==> src/rtl/trng_collector.sv <==
// -----------------------------------------------------------------------------
// trng_collector
//
// Consumer end of a ring-oscillator TRNG bitstream. The asynchronous raw bit
// is synchronised, sampled once every SAMPLE_DIV clocks, debiased with a von
// Neumann corrector and packed MSB-first into WIDTH-bit words. Every raw
// sample feeds a repetition-count health test. A stuck source latches a sticky
// failure that only reset clears.
//
// Ports
//   clk_in    system clock
//   rst_      asynchronous active-low reset
//   en        collection enable (ignored once failed)
//   prn_in    raw random bit, asynchronous to clk_in
//   data_out  last completed word (changes only when a word completes)
//   valid     data_out holds a word not yet taken by the consumer
//   ready     consumer takes the word when valid && ready
//   fail      sticky repetition-test failure
// -----------------------------------------------------------------------------
module trng_collector #(
   parameter int WIDTH       = 8,
   parameter int SYNC_STAGES = 2,
   parameter int SAMPLE_DIV  = 16,
   parameter int REP_LIMIT   = 32
) (
   input  logic             clk_in,
   input  logic             rst_,
   input  logic             en,
   input  logic             prn_in,
   output logic [WIDTH-1:0] data_out,
   output logic             valid,
   input  logic             ready,
   output logic             fail
);

   localparam int CNT_W = $clog2(SAMPLE_DIV);
   localparam int BIT_W = $clog2(WIDTH + 1);
   localparam int REP_W = $clog2(REP_LIMIT + 1);

   localparam logic [CNT_W-1:0] CNT_LAST = CNT_W'(SAMPLE_DIV - 1);
   localparam logic [BIT_W-1:0] BIT_LAST = BIT_W'(WIDTH - 1);
   localparam logic [REP_W-1:0] REP_MAX  = REP_W'(REP_LIMIT);
   localparam logic [REP_W-1:0] REP_ONE  = REP_W'(1);

   typedef enum logic [2:0] {
      ST_IDLE,
      ST_FIRST,
      ST_SECOND,
      ST_FULL,
      ST_FAIL
   } state_t;

   state_t                 state_q, state_d;
   logic [SYNC_STAGES-1:0] sync_q;
   logic [CNT_W-1:0]       cnt_q, cnt_d;
   logic                   a_q, a_d;
   logic [WIDTH-1:0]       word_q, word_d;
   logic [BIT_W-1:0]       bit_cnt_q, bit_cnt_d;
   logic [WIDTH-1:0]       data_q, data_d;
   logic                   prev_q, prev_d;
   logic [REP_W-1:0]       rep_cnt_q, rep_cnt_d;

   logic                   s_bit;
   logic                   sampling;
   logic                   sample;
   logic [REP_W-1:0]       rep_new;
   logic [WIDTH-1:0]       word_shift;

   assign s_bit      = sync_q[SYNC_STAGES-1];
   assign sampling   = (state_q == ST_FIRST) || (state_q == ST_SECOND);
   assign sample     = sampling && (cnt_q == CNT_LAST);
   assign word_shift = {word_q[WIDTH-2:0], a_q};

   // rep_cnt_q == 0 marks "no raw sample yet since enable", so the first
   // sample always starts a fresh run of length 1.
   assign rep_new = ((rep_cnt_q == '0) || (s_bit != prev_q)) ? REP_ONE :
                    (rep_cnt_q == REP_MAX)                   ? REP_MAX :
                                                               rep_cnt_q + 1'b1;

   assign data_out = data_q;
   assign valid    = (state_q == ST_FULL);
   assign fail     = (state_q == ST_FAIL);

   // NOTE: every register, including the synchroniser, is cleared by the async
   // reset and updated with non-blocking assignments so all flops see the same
   // pre-edge values regardless of statement order.
   always_ff @(posedge clk_in or negedge rst_) begin
      if (!rst_) begin
         state_q   <= ST_IDLE;
         sync_q    <= '0;
         cnt_q     <= '0;
         a_q       <= 1'b0;
         word_q    <= '0;
         bit_cnt_q <= '0;
         data_q    <= '0;
         prev_q    <= 1'b0;
         rep_cnt_q <= '0;
      end else begin
         state_q   <= state_d;
         sync_q    <= {sync_q[SYNC_STAGES-2:0], prn_in};
         cnt_q     <= cnt_d;
         a_q       <= a_d;
         word_q    <= word_d;
         bit_cnt_q <= bit_cnt_d;
         data_q    <= data_d;
         prev_q    <= prev_d;
         rep_cnt_q <= rep_cnt_d;
      end
   end

   // NOTE: every output of this block gets a default before any branch, so no
   // path can leave a signal unassigned and infer a latch.
   always_comb begin
      state_d   = state_q;
      cnt_d     = '0;
      a_d       = a_q;
      word_d    = word_q;
      bit_cnt_d = bit_cnt_q;
      data_d    = data_q;
      prev_d    = prev_q;
      rep_cnt_d = rep_cnt_q;

      // Sample timer only runs while collecting a pair; it idles at zero in
      // IDLE, FULL and FAIL so the next sample is a full period away.
      if (sampling) begin
         cnt_d = sample ? '0 : cnt_q + 1'b1;
      end

      unique case (state_q)
         ST_IDLE: begin
            if (en) state_d = ST_FIRST;
         end
         ST_FIRST: begin
            if (sample) begin
               a_d     = s_bit;
               state_d = ST_SECOND;
            end
         end
         ST_SECOND: begin
            if (sample) begin
               state_d = ST_FIRST;
               if (a_q != s_bit) begin
                  if (bit_cnt_q == BIT_LAST) begin
                     data_d    = word_shift;
                     word_d    = '0;
                     bit_cnt_d = '0;
                     state_d   = ST_FULL;
                  end else begin
                     word_d    = word_shift;
                     bit_cnt_d = bit_cnt_q + 1'b1;
                  end
               end
            end
         end
         ST_FULL: begin
            if (ready) state_d = ST_FIRST;
         end
         ST_FAIL: begin
            state_d = ST_FAIL;
         end
         default: state_d = ST_IDLE;
      endcase

      // Health test sees every raw sample, both members of a pair.
      if (sample) begin
         prev_d    = s_bit;
         rep_cnt_d = rep_new;
         // A tripped test wins over a word completing on the same sample:
         // the word is dropped and data_out keeps its previous contents.
         if (rep_new == REP_MAX) begin
            state_d   = ST_FAIL;
            word_d    = '0;
            bit_cnt_d = '0;
            data_d    = data_q;
         end
      end

      // Disable abandons everything in flight except the last delivered word.
      if (!en && (state_q != ST_FAIL)) begin
         state_d   = ST_IDLE;
         cnt_d     = '0;
         a_d       = 1'b0;
         word_d    = '0;
         bit_cnt_d = '0;
         data_d    = data_q;
         prev_d    = 1'b0;
         rep_cnt_d = '0;
      end
   end

endmodule
==> config.mk <==
export PLATFORM = ihp-sg13g2
export DESIGN_NAME = trng_collector
export DESIGN_NICKNAME = d
export VERILOG_FILES = /design/src/rtl/trng_collector.sv
export SDC_FILE = /design/constraint.sdc
export NUM_CORES = 1
export LEC_CHECK = 0
export BUFFER_PORTS_ARGS = -buffer_cell sg13g2_buf_4
export CORE_MARGIN = 17
export CORE_UTILIZATION = 30
export DETAILED_ROUTE_END_ITERATION = 10
export SYNTH_ARGS = -nofsm -noshare
export SYNTH_HDL_FRONTEND = slang
export SYNTH_SLANG_ARGS = --single-unit
==> constraint.sdc <==
create_clock -name clk_in -period 1.9 [get_ports clk_in]
set_clock_uncertainty 0.05 [all_clocks]
set_input_delay 0.095 -clock clk_in [delete_from_list [all_inputs] [get_ports clk_in]]
set_output_delay 0.095 -clock clk_in [all_outputs]
set_load 0.05 [all_outputs]
==> flow_metrics.py, run 1 <==
metrics = {
    "global_routing": {
        "track_usage_pct": 3.63,
        "antenna_found_initial": 0,
        "grt_max_degree": 9,
        "grt_pass1_vias": 1304,
        "grt_first_pass_wirelength_mm": 7.71,
        "grt-ovfl-total": 0,
    },
    "hold_path": {
        "holdPathEnd": "state_q[2]$_DFF_PN0_",
        "min_from": "en",
        "hold_class": "in -> reg",
        "holdPathStages": 2,
    },
    "logic_synthesis": {
        "ys_types": 29,
        "yosys.area_share.simple_pct": 22.7,
        "ys_seq_area_share_pct": 55.4,
        "avgSynthCellArea_um2": 18.9,
        "synth_comb_area_leader": "simple AND/OR/NAND/NOR gates",
        "synth-seq-cells": 36,
        "synth_top_area_share_pct": 55.4,
        "synth-compound-area-share_pct": 8.78,
        "syn_inst": 168,
        "synth_mux_area_share_pct": 4.56,
        "yosysMostFrequentCell": "dfrbpq_1",
        "synth_warnings": 1,
        "yosysTopAreaCell": "dfrbpq_1",
        "synth_area_um2": 3180,
        "synth_fp_nets": 173,
        "synth_xor_area_share_pct": 5.02,
        "yosys-top-cells-count": "dfrbpq_1, nand2_1, a21oi_1",
        "ys.flop_type": "dfrbpq_1",
        "synth_area_leaders": "dfrbpq_1, mux2_1, nand2_1",
    },
    "detailed_routing": {
        "antenna_left": 0,
        "drtPass1Iterations": 5,
        "vias_per_cell": 5.99,
        "drc": 0,
        "dr_total_vias": 1222,
        "routedWlPerCell_um": 21.8,
        "drtIter0Drc": 66,
        "drt_wl_total_mm": 4.45,
    },
    "cts": {
        "ctsResizeCount": 0,
        "cts_root_buf": "buf_4",
        "cts.sinks": 36,
        "clkTransAtPathRegs_ps": 40,
        "cts_setup_buffers": 0,
        "postCtsHoldBufs": 1,
        "cts.path.max_buffers": 2,
        "cts_tree": "done",
        "numCtsBuffers": 9,
        "clk_latency_ps": 220,
        "htree_levels": 3,
    },
    "sta": {
        "min_period_ps": 1430,
        "setup_viol": 0,
        "fmax_ghz": 0.700,
        "drv_fanout": 0,
        "timing.hold.ws_ps": 20.8,
        "hold_viol": 0,
        "slew_viol_final": 0,
        "final.setup.tns_ps": 0,
        "slew_headroom_pct": 87.8,
        "rsz0062_at_grt": "no",
        "period_share_pct": 75.2,
        "tightest_slew_ps": 307,
    },
    "worst_setup_path": {
        "critical_path_required_ps": 1960,
        "reg2reg_to": "data_out[5]$_DFFE_PN0P_",
        "r2r_start": "cnt_q[0]$_DFF_PN0_",
        "cpPeakStageDelay_ps": 240,
        "path_cells": "nand4_1 > nor3_2 > nand2b_2 > nor4_2 > buf_1 > mux2_1",
        "path_buf_inv": 1,
        "path_class": "reg -> reg",
        "worstSetupStartpointType": "flip-flop",
        "cp_max_fo": 8,
        "r2r_setup_slack_ps": 470,
        "reg2reg_depth": 6,
        "cp_top_family": "simple AND/OR/NAND/NOR gates",
        "arrival_ps": 1490,
        "end_kind": "flip-flop",
        "slowest_stage": "dfrbpq_1",
    },
    "placement": {
        "place.detailed.hpwl_mm": 3.34,
        "numPortBuffers": 14,
        "place.gp.congestion": 0.452,
    },
    "floorplan": {
        "tapCellCount": 0,
        "core_um2": 10000,
        "io_pins": 15,
        "die_area_um2": 18800,
        "die_y_um": 137,
        "row_count": 26,
        "initial_core_util_pct": 31.7,
        "fp.dieW_um": 137,
    },
    "finish": {
        "final.fill_count": 644,
        "syn_to_final_growth_pct": 12.3,
        "layout-drive-gt1-share_pct": 15.2,
        "antenna_cells": 0,
        "nets": 207,
    },
    "power_and_ir_drop": {
        "leakagePower_nw": 418,
        "peakVddDrop_mv": 2.10,
        "powerDensity_nw_per_um2": 397,
    },
    "run": {
        "max_cap_violations": 0,
    },
    "status": {
        "status": "complete, no violations",
    },
}
-- state kept, by name, summed over array words and instances, names as in the netlist --
register and cells:
sync_q 2, rep_cnt_q 6, prev_q 1, a_q 1, state_q 3, cnt_q 4, word_q 7, data_out 8
bit_cnt_q 4
-- power breakdown --
group / switching (mW) / internal (mW)
sequential: 0.00553 / 1.03
clock: 0.168 / 0.179
combinational: 0.0215 / 0.0144
-- area by class of cell --
type	count	area, um^2	share of cell area [%]
inverters	5	27.2	0.761
flip-flops and latches	36	1760	49.3
clock inverters	4	21.8	0.609
multi-input cells	122	1310	36.6
repair buffers	28	323	9.04
clock buffers	9	131	3.65
-- worst max-delay path by stage --
stage / slack [ps] / start / to / cells past startpoint
global placement: 510 / cnt_q[0]$_DFF_PN0_ / data_out[5]$_DFFE_PN0P_ / 6
finish: 470 / cnt_q[0]$_DFF_PN0_ / data_out[5]$_DFFE_PN0P_ / 6
detailed placement: 470 / cnt_q[0]$_DFF_PN0_ / data_out[5]$_DFFE_PN0P_ / 6
floorplan: 490 / cnt_q[0]$_DFF_PN0_ / data_out[0]$_DFFE_PN0P_ / 6
global route: 330 / cnt_q[0]$_DFF_PN0_ / rep_cnt_q[4]$_DFFE_PN0P_ / 6
CTS: 460 / cnt_q[0]$_DFF_PN0_ / data_out[5]$_DFFE_PN0P_ / 6
-- cell families (layout without fill, tap and decap cells) --
group | Yosys count | count (layout)
AND/OR/NAND/NOR | 76 | 76
flip-flops | 36 | 36
AO/OA/AOI/OAI | 27 | 27
XOR/XNOR | 11 | 11
buffers and inverters | 10 | 46
multiplexers | 8 | 8
-- cells in the final DEF, fill, tap and decap left out, types with 2 or more instances in the layout --
| master | count |
|---|---|
| dfrbpq_1 | 36 |
| buf_4 | 23 |
| nand2_1 | 17 |
| a21oi_1 | 13 |
| nand3_1 | 12 |
| buf_1 | 12 |
| nor2_1 | 11 |
| inv_1 | 9 |
| nand2b_1 | 9 |
| mux2_1 | 8 |
| xor2_1 | 6 |
| xnor2_1 | 5 |
| a21o_1 | 5 |
| nor3_1 | 4 |
| or2_1 | 4 |
| o21ai_1 | 4 |
| nor4_1 | 4 |
| and3_1 | 3 |
| a22oi_1 | 3 |
| a21oi_2 | 2 |
| nand3b_1 | 2 |
| nand4_1 | 2 |
| nand2b_2 | 2 |
| nor4_2 | 2 |
| dlygate4sd3_1 | 2 |
-- stage by stage --
step	util [%]	setup slack [ps]	power, mW	cells	cell area, um^2
after floorplan	-	494	1.06	168	3180
after global placement	33.7	511	1.08	189	3390
after detailed placement	33.7	471	1.08	189	3390
after CTS	35.4	459	1.43	203	3560
after global routing	35.6	334	1.47	204	3570
final	35.6	471	1.42	204	3570
-- per-layer routing --
metal	wire length (um)	GRT usage [%]	part of all wire, %	vias to the layer above
Metal1	-	-	-	684
Metal2	2340	8.72	53	534
Metal3	2090	6.12	47	4
Metal4	13	0	0.29	0
Metal5	0	0	0	-
No activity file was read; power rests on OpenSTA's default activity.
==> run 2, diff against run 1 <==
Clock period 1.9 ns to 1.41 ns, I/O delays scaled along.
==> run 2 against run 1 <==
  * Flip-flop and latch count unchanged
  * Maximum frequency grew 12%
  * Count of clock-buffer cells in the layout stayed put
  * Cell count rose by 4.9%
  * Critical endpoint is now word_q[6]$_DFF_PN0_
  * Via count is 4.3% higher
==> flow_metrics.py, run 2 (synthesis gave the netlist of run 1 again) <==
metrics = {
    "status": {
        "status": "complete, no violations",
    },
    "finish": {
        "antenna_cells": 0,
        "largest_reg_flops": 8,
        "regArea_um2": 1760,
        "syn_to_final_growth_pct": 16.0,
        "nets": 217,
        "final.fill_count": 627,
        "mostFrequentLayoutCells": "dfrbpq_1, buf_4, nand2_1, buf_1, a21oi_1",
        "layout-drive-gt1-share_pct": 16.8,
        "multiInputGateArea_um2": 1320,
        "final_common_cell": "dfrbpq_1",
    },
    "detailed_routing": {
        "drt_wl_total_mm": 4.66,
        "drtPass1Iterations": 4,
        "route.metal4.wl_um": 49,
        "antenna_left": 0,
        "dr_total_vias": 1275,
        "drc": 0,
        "vias_per_cell": 5.96,
        "drt-metal2-wl_mm": 2.52,
        "drtIter0Drc": 77,
        "metal3_length_mm": 2.09,
        "routedWlPerCell_um": 21.8,
    },
    "floorplan": {
        "row_count": 26,
        "fp.dieW_um": 137,
        "tapCellCount": 0,
        "die_area_um2": 18800,
        "core_um2": 10000,
        "io_pins": 15,
        "initial_core_util_pct": 31.7,
        "die_y_um": 137,
    },
    "worst_setup_path": {
        "arrival_ps": 1320,
        "end_kind": "flip-flop",
        "cp_max_fo": 7,
        "cpPeakStageDelay_ps": 230,
        "worstSetupStartpointType": "flip-flop",
        "path_class": "reg -> reg",
        "path_cells": "nand4_1 > buf_1 > nor4_2 > buf_2 > nand3_1 > a21oi_1",
        "critical_path_required_ps": 1450,
        "slowest_stage": "dfrbpq_1",
    },
    "placement": {
        "place.gp.congestion": 0.454,
        "post-place-ws_ps": -7.34,
        "place.detailed.hpwl_mm": 3.38,
        "numPortBuffers": 14,
    },
    "sta": {
        "rsz0062_at_grt": "no",
        "setup_viol": 0,
        "timing.hold.ws_ps": 48.4,
        "period_share_pct": 90.7,
        "slew_viol_final": 0,
        "drv_fanout": 0,
        "min_period_ps": 1280,
        "fin_ws_ps": 131,
        "hold_viol": 0,
        "final.setup.tns_ps": 0,
        "fmax_ghz": 0.782,
        "slew_headroom_pct": 89.7,
        "tightest_slew_ps": 257,
    },
    "cts": {
        "cts.sinks": 36,
        "cts_root_buf": "buf_4",
        "clkTransAtPathRegs_ps": 40,
        "numCtsBuffers": 9,
        "cts_tree": "done",
        "cts.path.max_buffers": 2,
        "clk_latency_ps": 220,
        "htree_levels": 3,
    },
    "global_routing": {
        "grt-ovfl-total": 0,
        "antenna_found_initial": 0,
        "grt_first_pass_wirelength_mm": 7.69,
        "track_usage_pct": 3.67,
        "grt_pass1_vias": 1302,
        "grt_max_degree": 9,
    },
    "run": {
        "max_cap_violations": 0,
    },
    "power_and_ir_drop": {
        "peakVddDrop_mv": 3.87,
        "leakagePower_nw": 416,
        "powerDensity_nw_per_um2": 522,
        "total_power_mw": 1.93,
    },
    "hold_path": {
        "hold_class": "in -> reg",
    },
}
-- run 2: changes by cell type in the layout (fill, tap and decap cells not counted) --
cell           change
buf_8              +1
buf_4              +1
buf_1              +5
dlygate4sd3_1      +1
nor3_1             -1
nor3_2             +1
buf_2              +2
-- run 2: final cells by class --
| class | count | share of cell area (%) |
|---|---|---|
| Clock inverter | 4 | 0.590 |
| Clock buffer | 9 | 3.54 |
| Timing Repair Buffer | 38 | 11.7 |
| Sequential cell | 36 | 47.8 |
| Multi-Input combinational cell | 122 | 35.6 |
| Inverter | 5 | 0.737 |
-- run 2: per-stage QoR --
step / utilization [%] / cell area [um^2] / instances
floorplan: - / 3180 / 168
finish: 36.7 / 3690 / 214
global route: 36.7 / 3690 / 214
CTS: 36.5 / 3670 / 213
detailed placement: 34.3 / 3440 / 196
global placement: 34.3 / 3440 / 196
-- run 2: power by group --
group	switching [mW]	internal (mW)
logic	0.0323	0.0229
clock network	0.237	0.242
registers	0.00593	1.39
-- run 2: per-layer routing --
| metal | global-route usage, % | part of all wire [%] | up-vias |
|---|---|---|---|
| Metal2 | 9.26 | 54 | 552 |
| Metal3 | 5.82 | 45 | 14 |
| Metal4 | 0 | 1.1 | 0 |
| Metal1 | - | - | 709 |
| Metal5 | 0 | 0 | - |
-- run 2: timing repair --
| item | 4_1_cts | 5_1_grt |
|---|---|---|
| setup endpoints to repair | 10 | 12 |
| pin swaps | 2 | 1 |
| hold endpoints to repair | 3 | 2 |
| hold buffers | 2 | 1 |
| setup buffers | 2 | 0 |
| resized for setup | 0 | 2 |
-- run 2: path summary, 6_finish.rpt --
kind,from,to,slack [ps],cells past startpoint
max,cnt_q[1]$_DFF_PN0_,word_q[6]$_DFF_PN0_,130,6
min,ready,state_q[1]$_DFF_PN0_,50,3
max reg2reg,cnt_q[1]$_DFF_PN0_,word_q[6]$_DFF_PN0_,130,6
min reg2reg,sync_q[0]$_DFF_PN0_,sync_q[1]$_DFF_PN0_,150,0
max in group asynchronous,rst_,bit_cnt_q[1]$_DFF_PN0_,640,3
min in group asynchronous,rst_,rep_cnt_q[5]$_DFFE_PN0P_,380,2
-- run 2: critical path, delay by kind of cell (launching register included) --
kind | cells | cell delay, ps
compound gates | 1 | 90
simple gates | 3 | 450
buf+inv | 2 | 350
flops | 1 | 230
==> run 3, diff against run 2 <==
--- a/config.mk
+++ b/config.mk
@@ -8,6 +8,7 @@
 export BUFFER_PORTS_ARGS = -buffer_cell sg13g2_buf_4
 export CORE_MARGIN = 17
-export CORE_UTILIZATION = 30
+export CORE_UTILIZATION = 45
 export DETAILED_ROUTE_END_ITERATION = 10
+export PLACE_DENSITY = 0.68
 export SYNTH_ARGS = -nofsm -noshare
 export SYNTH_HDL_FRONTEND = slang
--- a/constraint.sdc
+++ b/constraint.sdc
@@ -3,3 +3,3 @@
 set_input_delay 0.0705 -clock clk_in [delete_from_list [all_inputs] [get_ports clk_in]]
 set_output_delay 0.0705 -clock clk_in [all_outputs]
-set_load 0.05 [all_outputs]
+set_load 0.005 [all_outputs]
==> run 3 against run 2 <==
  * Non-clock buffer count is the same
  * Flip-flop and latch count is the same
  * Die area shrank 26%
  * Count of clock-buffer cells in the layout is the same
  * Critical path type unchanged
  * Critical endpoint is now word_q[5]$_DFF_PN0_
  * Largest power group unchanged
==> flow_metrics.py, run 3 (synthesis gave the netlist of run 1 again) <==
metrics = {
    "cts": {
        "cts.path.max_buffers": 2,
        "cts_root_buf": "buf_4",
        "htree_levels": 3,
        "cts.sinks": 36,
        "cts_tree": "done",
        "numCtsBuffers": 9,
        "clk_latency_ps": 220,
        "clkTransAtPathRegs_ps": 40,
    },
    "detailed_routing": {
        "drtPass1Iterations": 4,
        "drc": 0,
        "routedWlPerCell_um": 23.6,
        "drtIter0Drc": 65,
        "route.metal4.wl_um": 111,
        "vias_per_cell": 6.30,
        "metal3_length_mm": 2.11,
        "drt_wl_total_mm": 5.05,
        "dr_total_vias": 1349,
        "antenna_left": 0,
        "drt-metal2-wl_mm": 2.83,
    },
    "global_routing": {
        "track_usage_pct": 5.48,
        "gr-usage-metal2_pct": 14.2,
        "grt_max_degree": 9,
        "grt_first_pass_wirelength_mm": 8.50,
        "grt.busiest_layer": "Metal2",
        "grt_pass1_vias": 1443,
        "antenna_found_initial": 0,
        "grt-ovfl-total": 0,
        "grt_util_metal3_pct": 8.41,
        "grtUsagemetal4_pct": 0.0681,
    },
    "sta": {
        "fmax_ghz": 0.764,
        "slew_headroom_pct": 89.1,
        "period_share_pct": 92.9,
        "tightest_slew_ps": 273,
        "drv_fanout": 0,
        "min_period_ps": 1310,
        "hold_viol": 0,
        "slew_viol_final": 0,
        "setup_viol": 0,
    },
    "placement": {
        "dpl_cell_area_um2": 3450,
        "dpl.cell_count": 194,
        "place.detailed.hpwl_mm": 3.70,
        "place.gp.congestion": 0.471,
        "numPortBuffers": 14,
    },
    "power_and_ir_drop": {
        "clockPowerShare_pct": 24.4,
        "intPower_mw": 1.65,
        "p_switching_mw": 0.264,
        "seq_power_share_pct": 72.6,
        "p_comb_share_pct": 3.0,
        "peakVddDrop_mv": 3.37,
        "total_power_mw": 1.92,
        "leakagePower_nw": 203,
        "powerDensity_nw_per_um2": 518,
        "sw_frac_of_total_pct": 13.8,
    },
    "finish": {
        "final_common_cell": "dfrbpq_1",
        "fin_cells": 214,
        "layout-drive-gt1-share_pct": 18.7,
        "largest_reg_flops": 8,
        "syn_to_final_growth_pct": 16.2,
        "fin_area_um2": 3700,
        "fin_util_pct": 55.8,
        "nets": 217,
        "mostFrequentLayoutCells": "dfrbpq_1, buf_4, nand2_1",
        "antenna_cells": 0,
    },
    "floorplan": {
        "die_area_um2": 13900,
        "core_um2": 6630,
        "row_count": 21,
        "tapCellCount": 0,
        "die_y_um": 118,
        "io_pins": 15,
        "initial_core_util_pct": 48.0,
        "fp.dieW_um": 118,
    },
    "run": {
        "max_cap_violations": 0,
    },
    "worst_setup_path": {
        "path_class": "reg -> reg",
        "critical_path_required_ps": 1460,
        "worstSetupStartpointType": "flip-flop",
        "end_kind": "flip-flop",
        "reg2reg_depth": 7,
        "arrival_ps": 1360,
        "cp_max_fo": 8,
    },
    "hold_path": {
        "hold_class": "in -> async",
    },
    "status": {
        "status": "complete, no violations",
    },
}
[run 3: cell types whose count changed in the layout (fill, tap and decap cells not counted)]
| cell | previous run | this run |
|---|---|---|
| buf_1 | 17 | 15 |
| buf_2 | 2 | 4 |
| buf_8 | 1 | 2 |
| dfrbpq_1 | 36 | 35 |
| dfrbpq_2 | 0 | 1 |
| dlygate4sd3_1 | 3 | 2 |
| nor3_1 | 3 | 4 |
| nor3_2 | 2 | 1 |
| or2_1 | 4 | 3 |
| or2_2 | 0 | 1 |
[run 3: path summary, 6_finish.rpt]
kind | startpoint | end | slack [ps]
min in group clk_in | ready | state_q[1]$_DFF_PN0_ | 50
worst max register to register | cnt_q[0]$_DFF_PN0_ | word_q[5]$_DFF_PN0_ | 100
worst min-delay path | rst_ | rep_cnt_q[2]$_DFFE_PN0P_ | 10
max in group asynchronous | rst_ | word_q[5]$_DFF_PN0_ | 900
worst min register to register | sync_q[0]$_DFF_PN0_ | sync_q[1]$_DFF_PN0_ | 150
worst max-delay path | cnt_q[0]$_DFF_PN0_ | word_q[5]$_DFF_PN0_ | 100
[run 3: what timing repair did]
item	in CTS	in global routing
pin swaps	3	3
resized for setup	0	3
endpoints found under the setup margin	11	15
cloned	0	0
hold buffers	2	0
setup buffers	2	3
hold endpoints to repair	2	0
[run 3: power groups by stage]
stage	Clock [mW]	Sequential [mW]	Combinational (mW)
floorplan	0	1.41	0.0233
global placement	0	1.41	0.0519
detailed placement	0	1.41	0.0533
CTS	0.483	1.39	0.0571
global route	0.524	1.39	0.0639
finish	0.467	1.39	0.0576
[run 3: metrics by stage]
step	worst slack [ps]	TNS (ps)	hold slack, ps
floorplan	5.73	0	52.7
global placement	30.4	0	113
detailed placement	-58.7	-416	112
CTS	34.3	0	14.5
global route	-0.474	-0.474	2.00
finish	100	0	14.6
[run 3: area by class of cell]
| type | instances | area, um^2 |
|---|---|---|
| clock buffers | 9 | 131 |
| inverters | 5 | 27.2 |
| flip-flops and latches | 36 | 1770 |
| fillers | 353 | 2930 |
| repair buffers | 38 | 443 |
| multi-input cells | 122 | 1310 |
| clock inverters | 4 | 21.8 |
[run 3: metal layers]
layer,up-vias,part of all wire (%)
Metal5,-,0
Metal4,0,2.2
Metal3,21,42
Metal2,624,56
Metal1,704,-
[run 3: worst max-delay path, cell delays in order (launching register included)]
cell and delay, ps:
dfrbpq_1 190, buf_1 130, and4_2 230, nand4_1 140, a21oi_2 150, or2_2 170, buf_8 100, a21oi_1 40
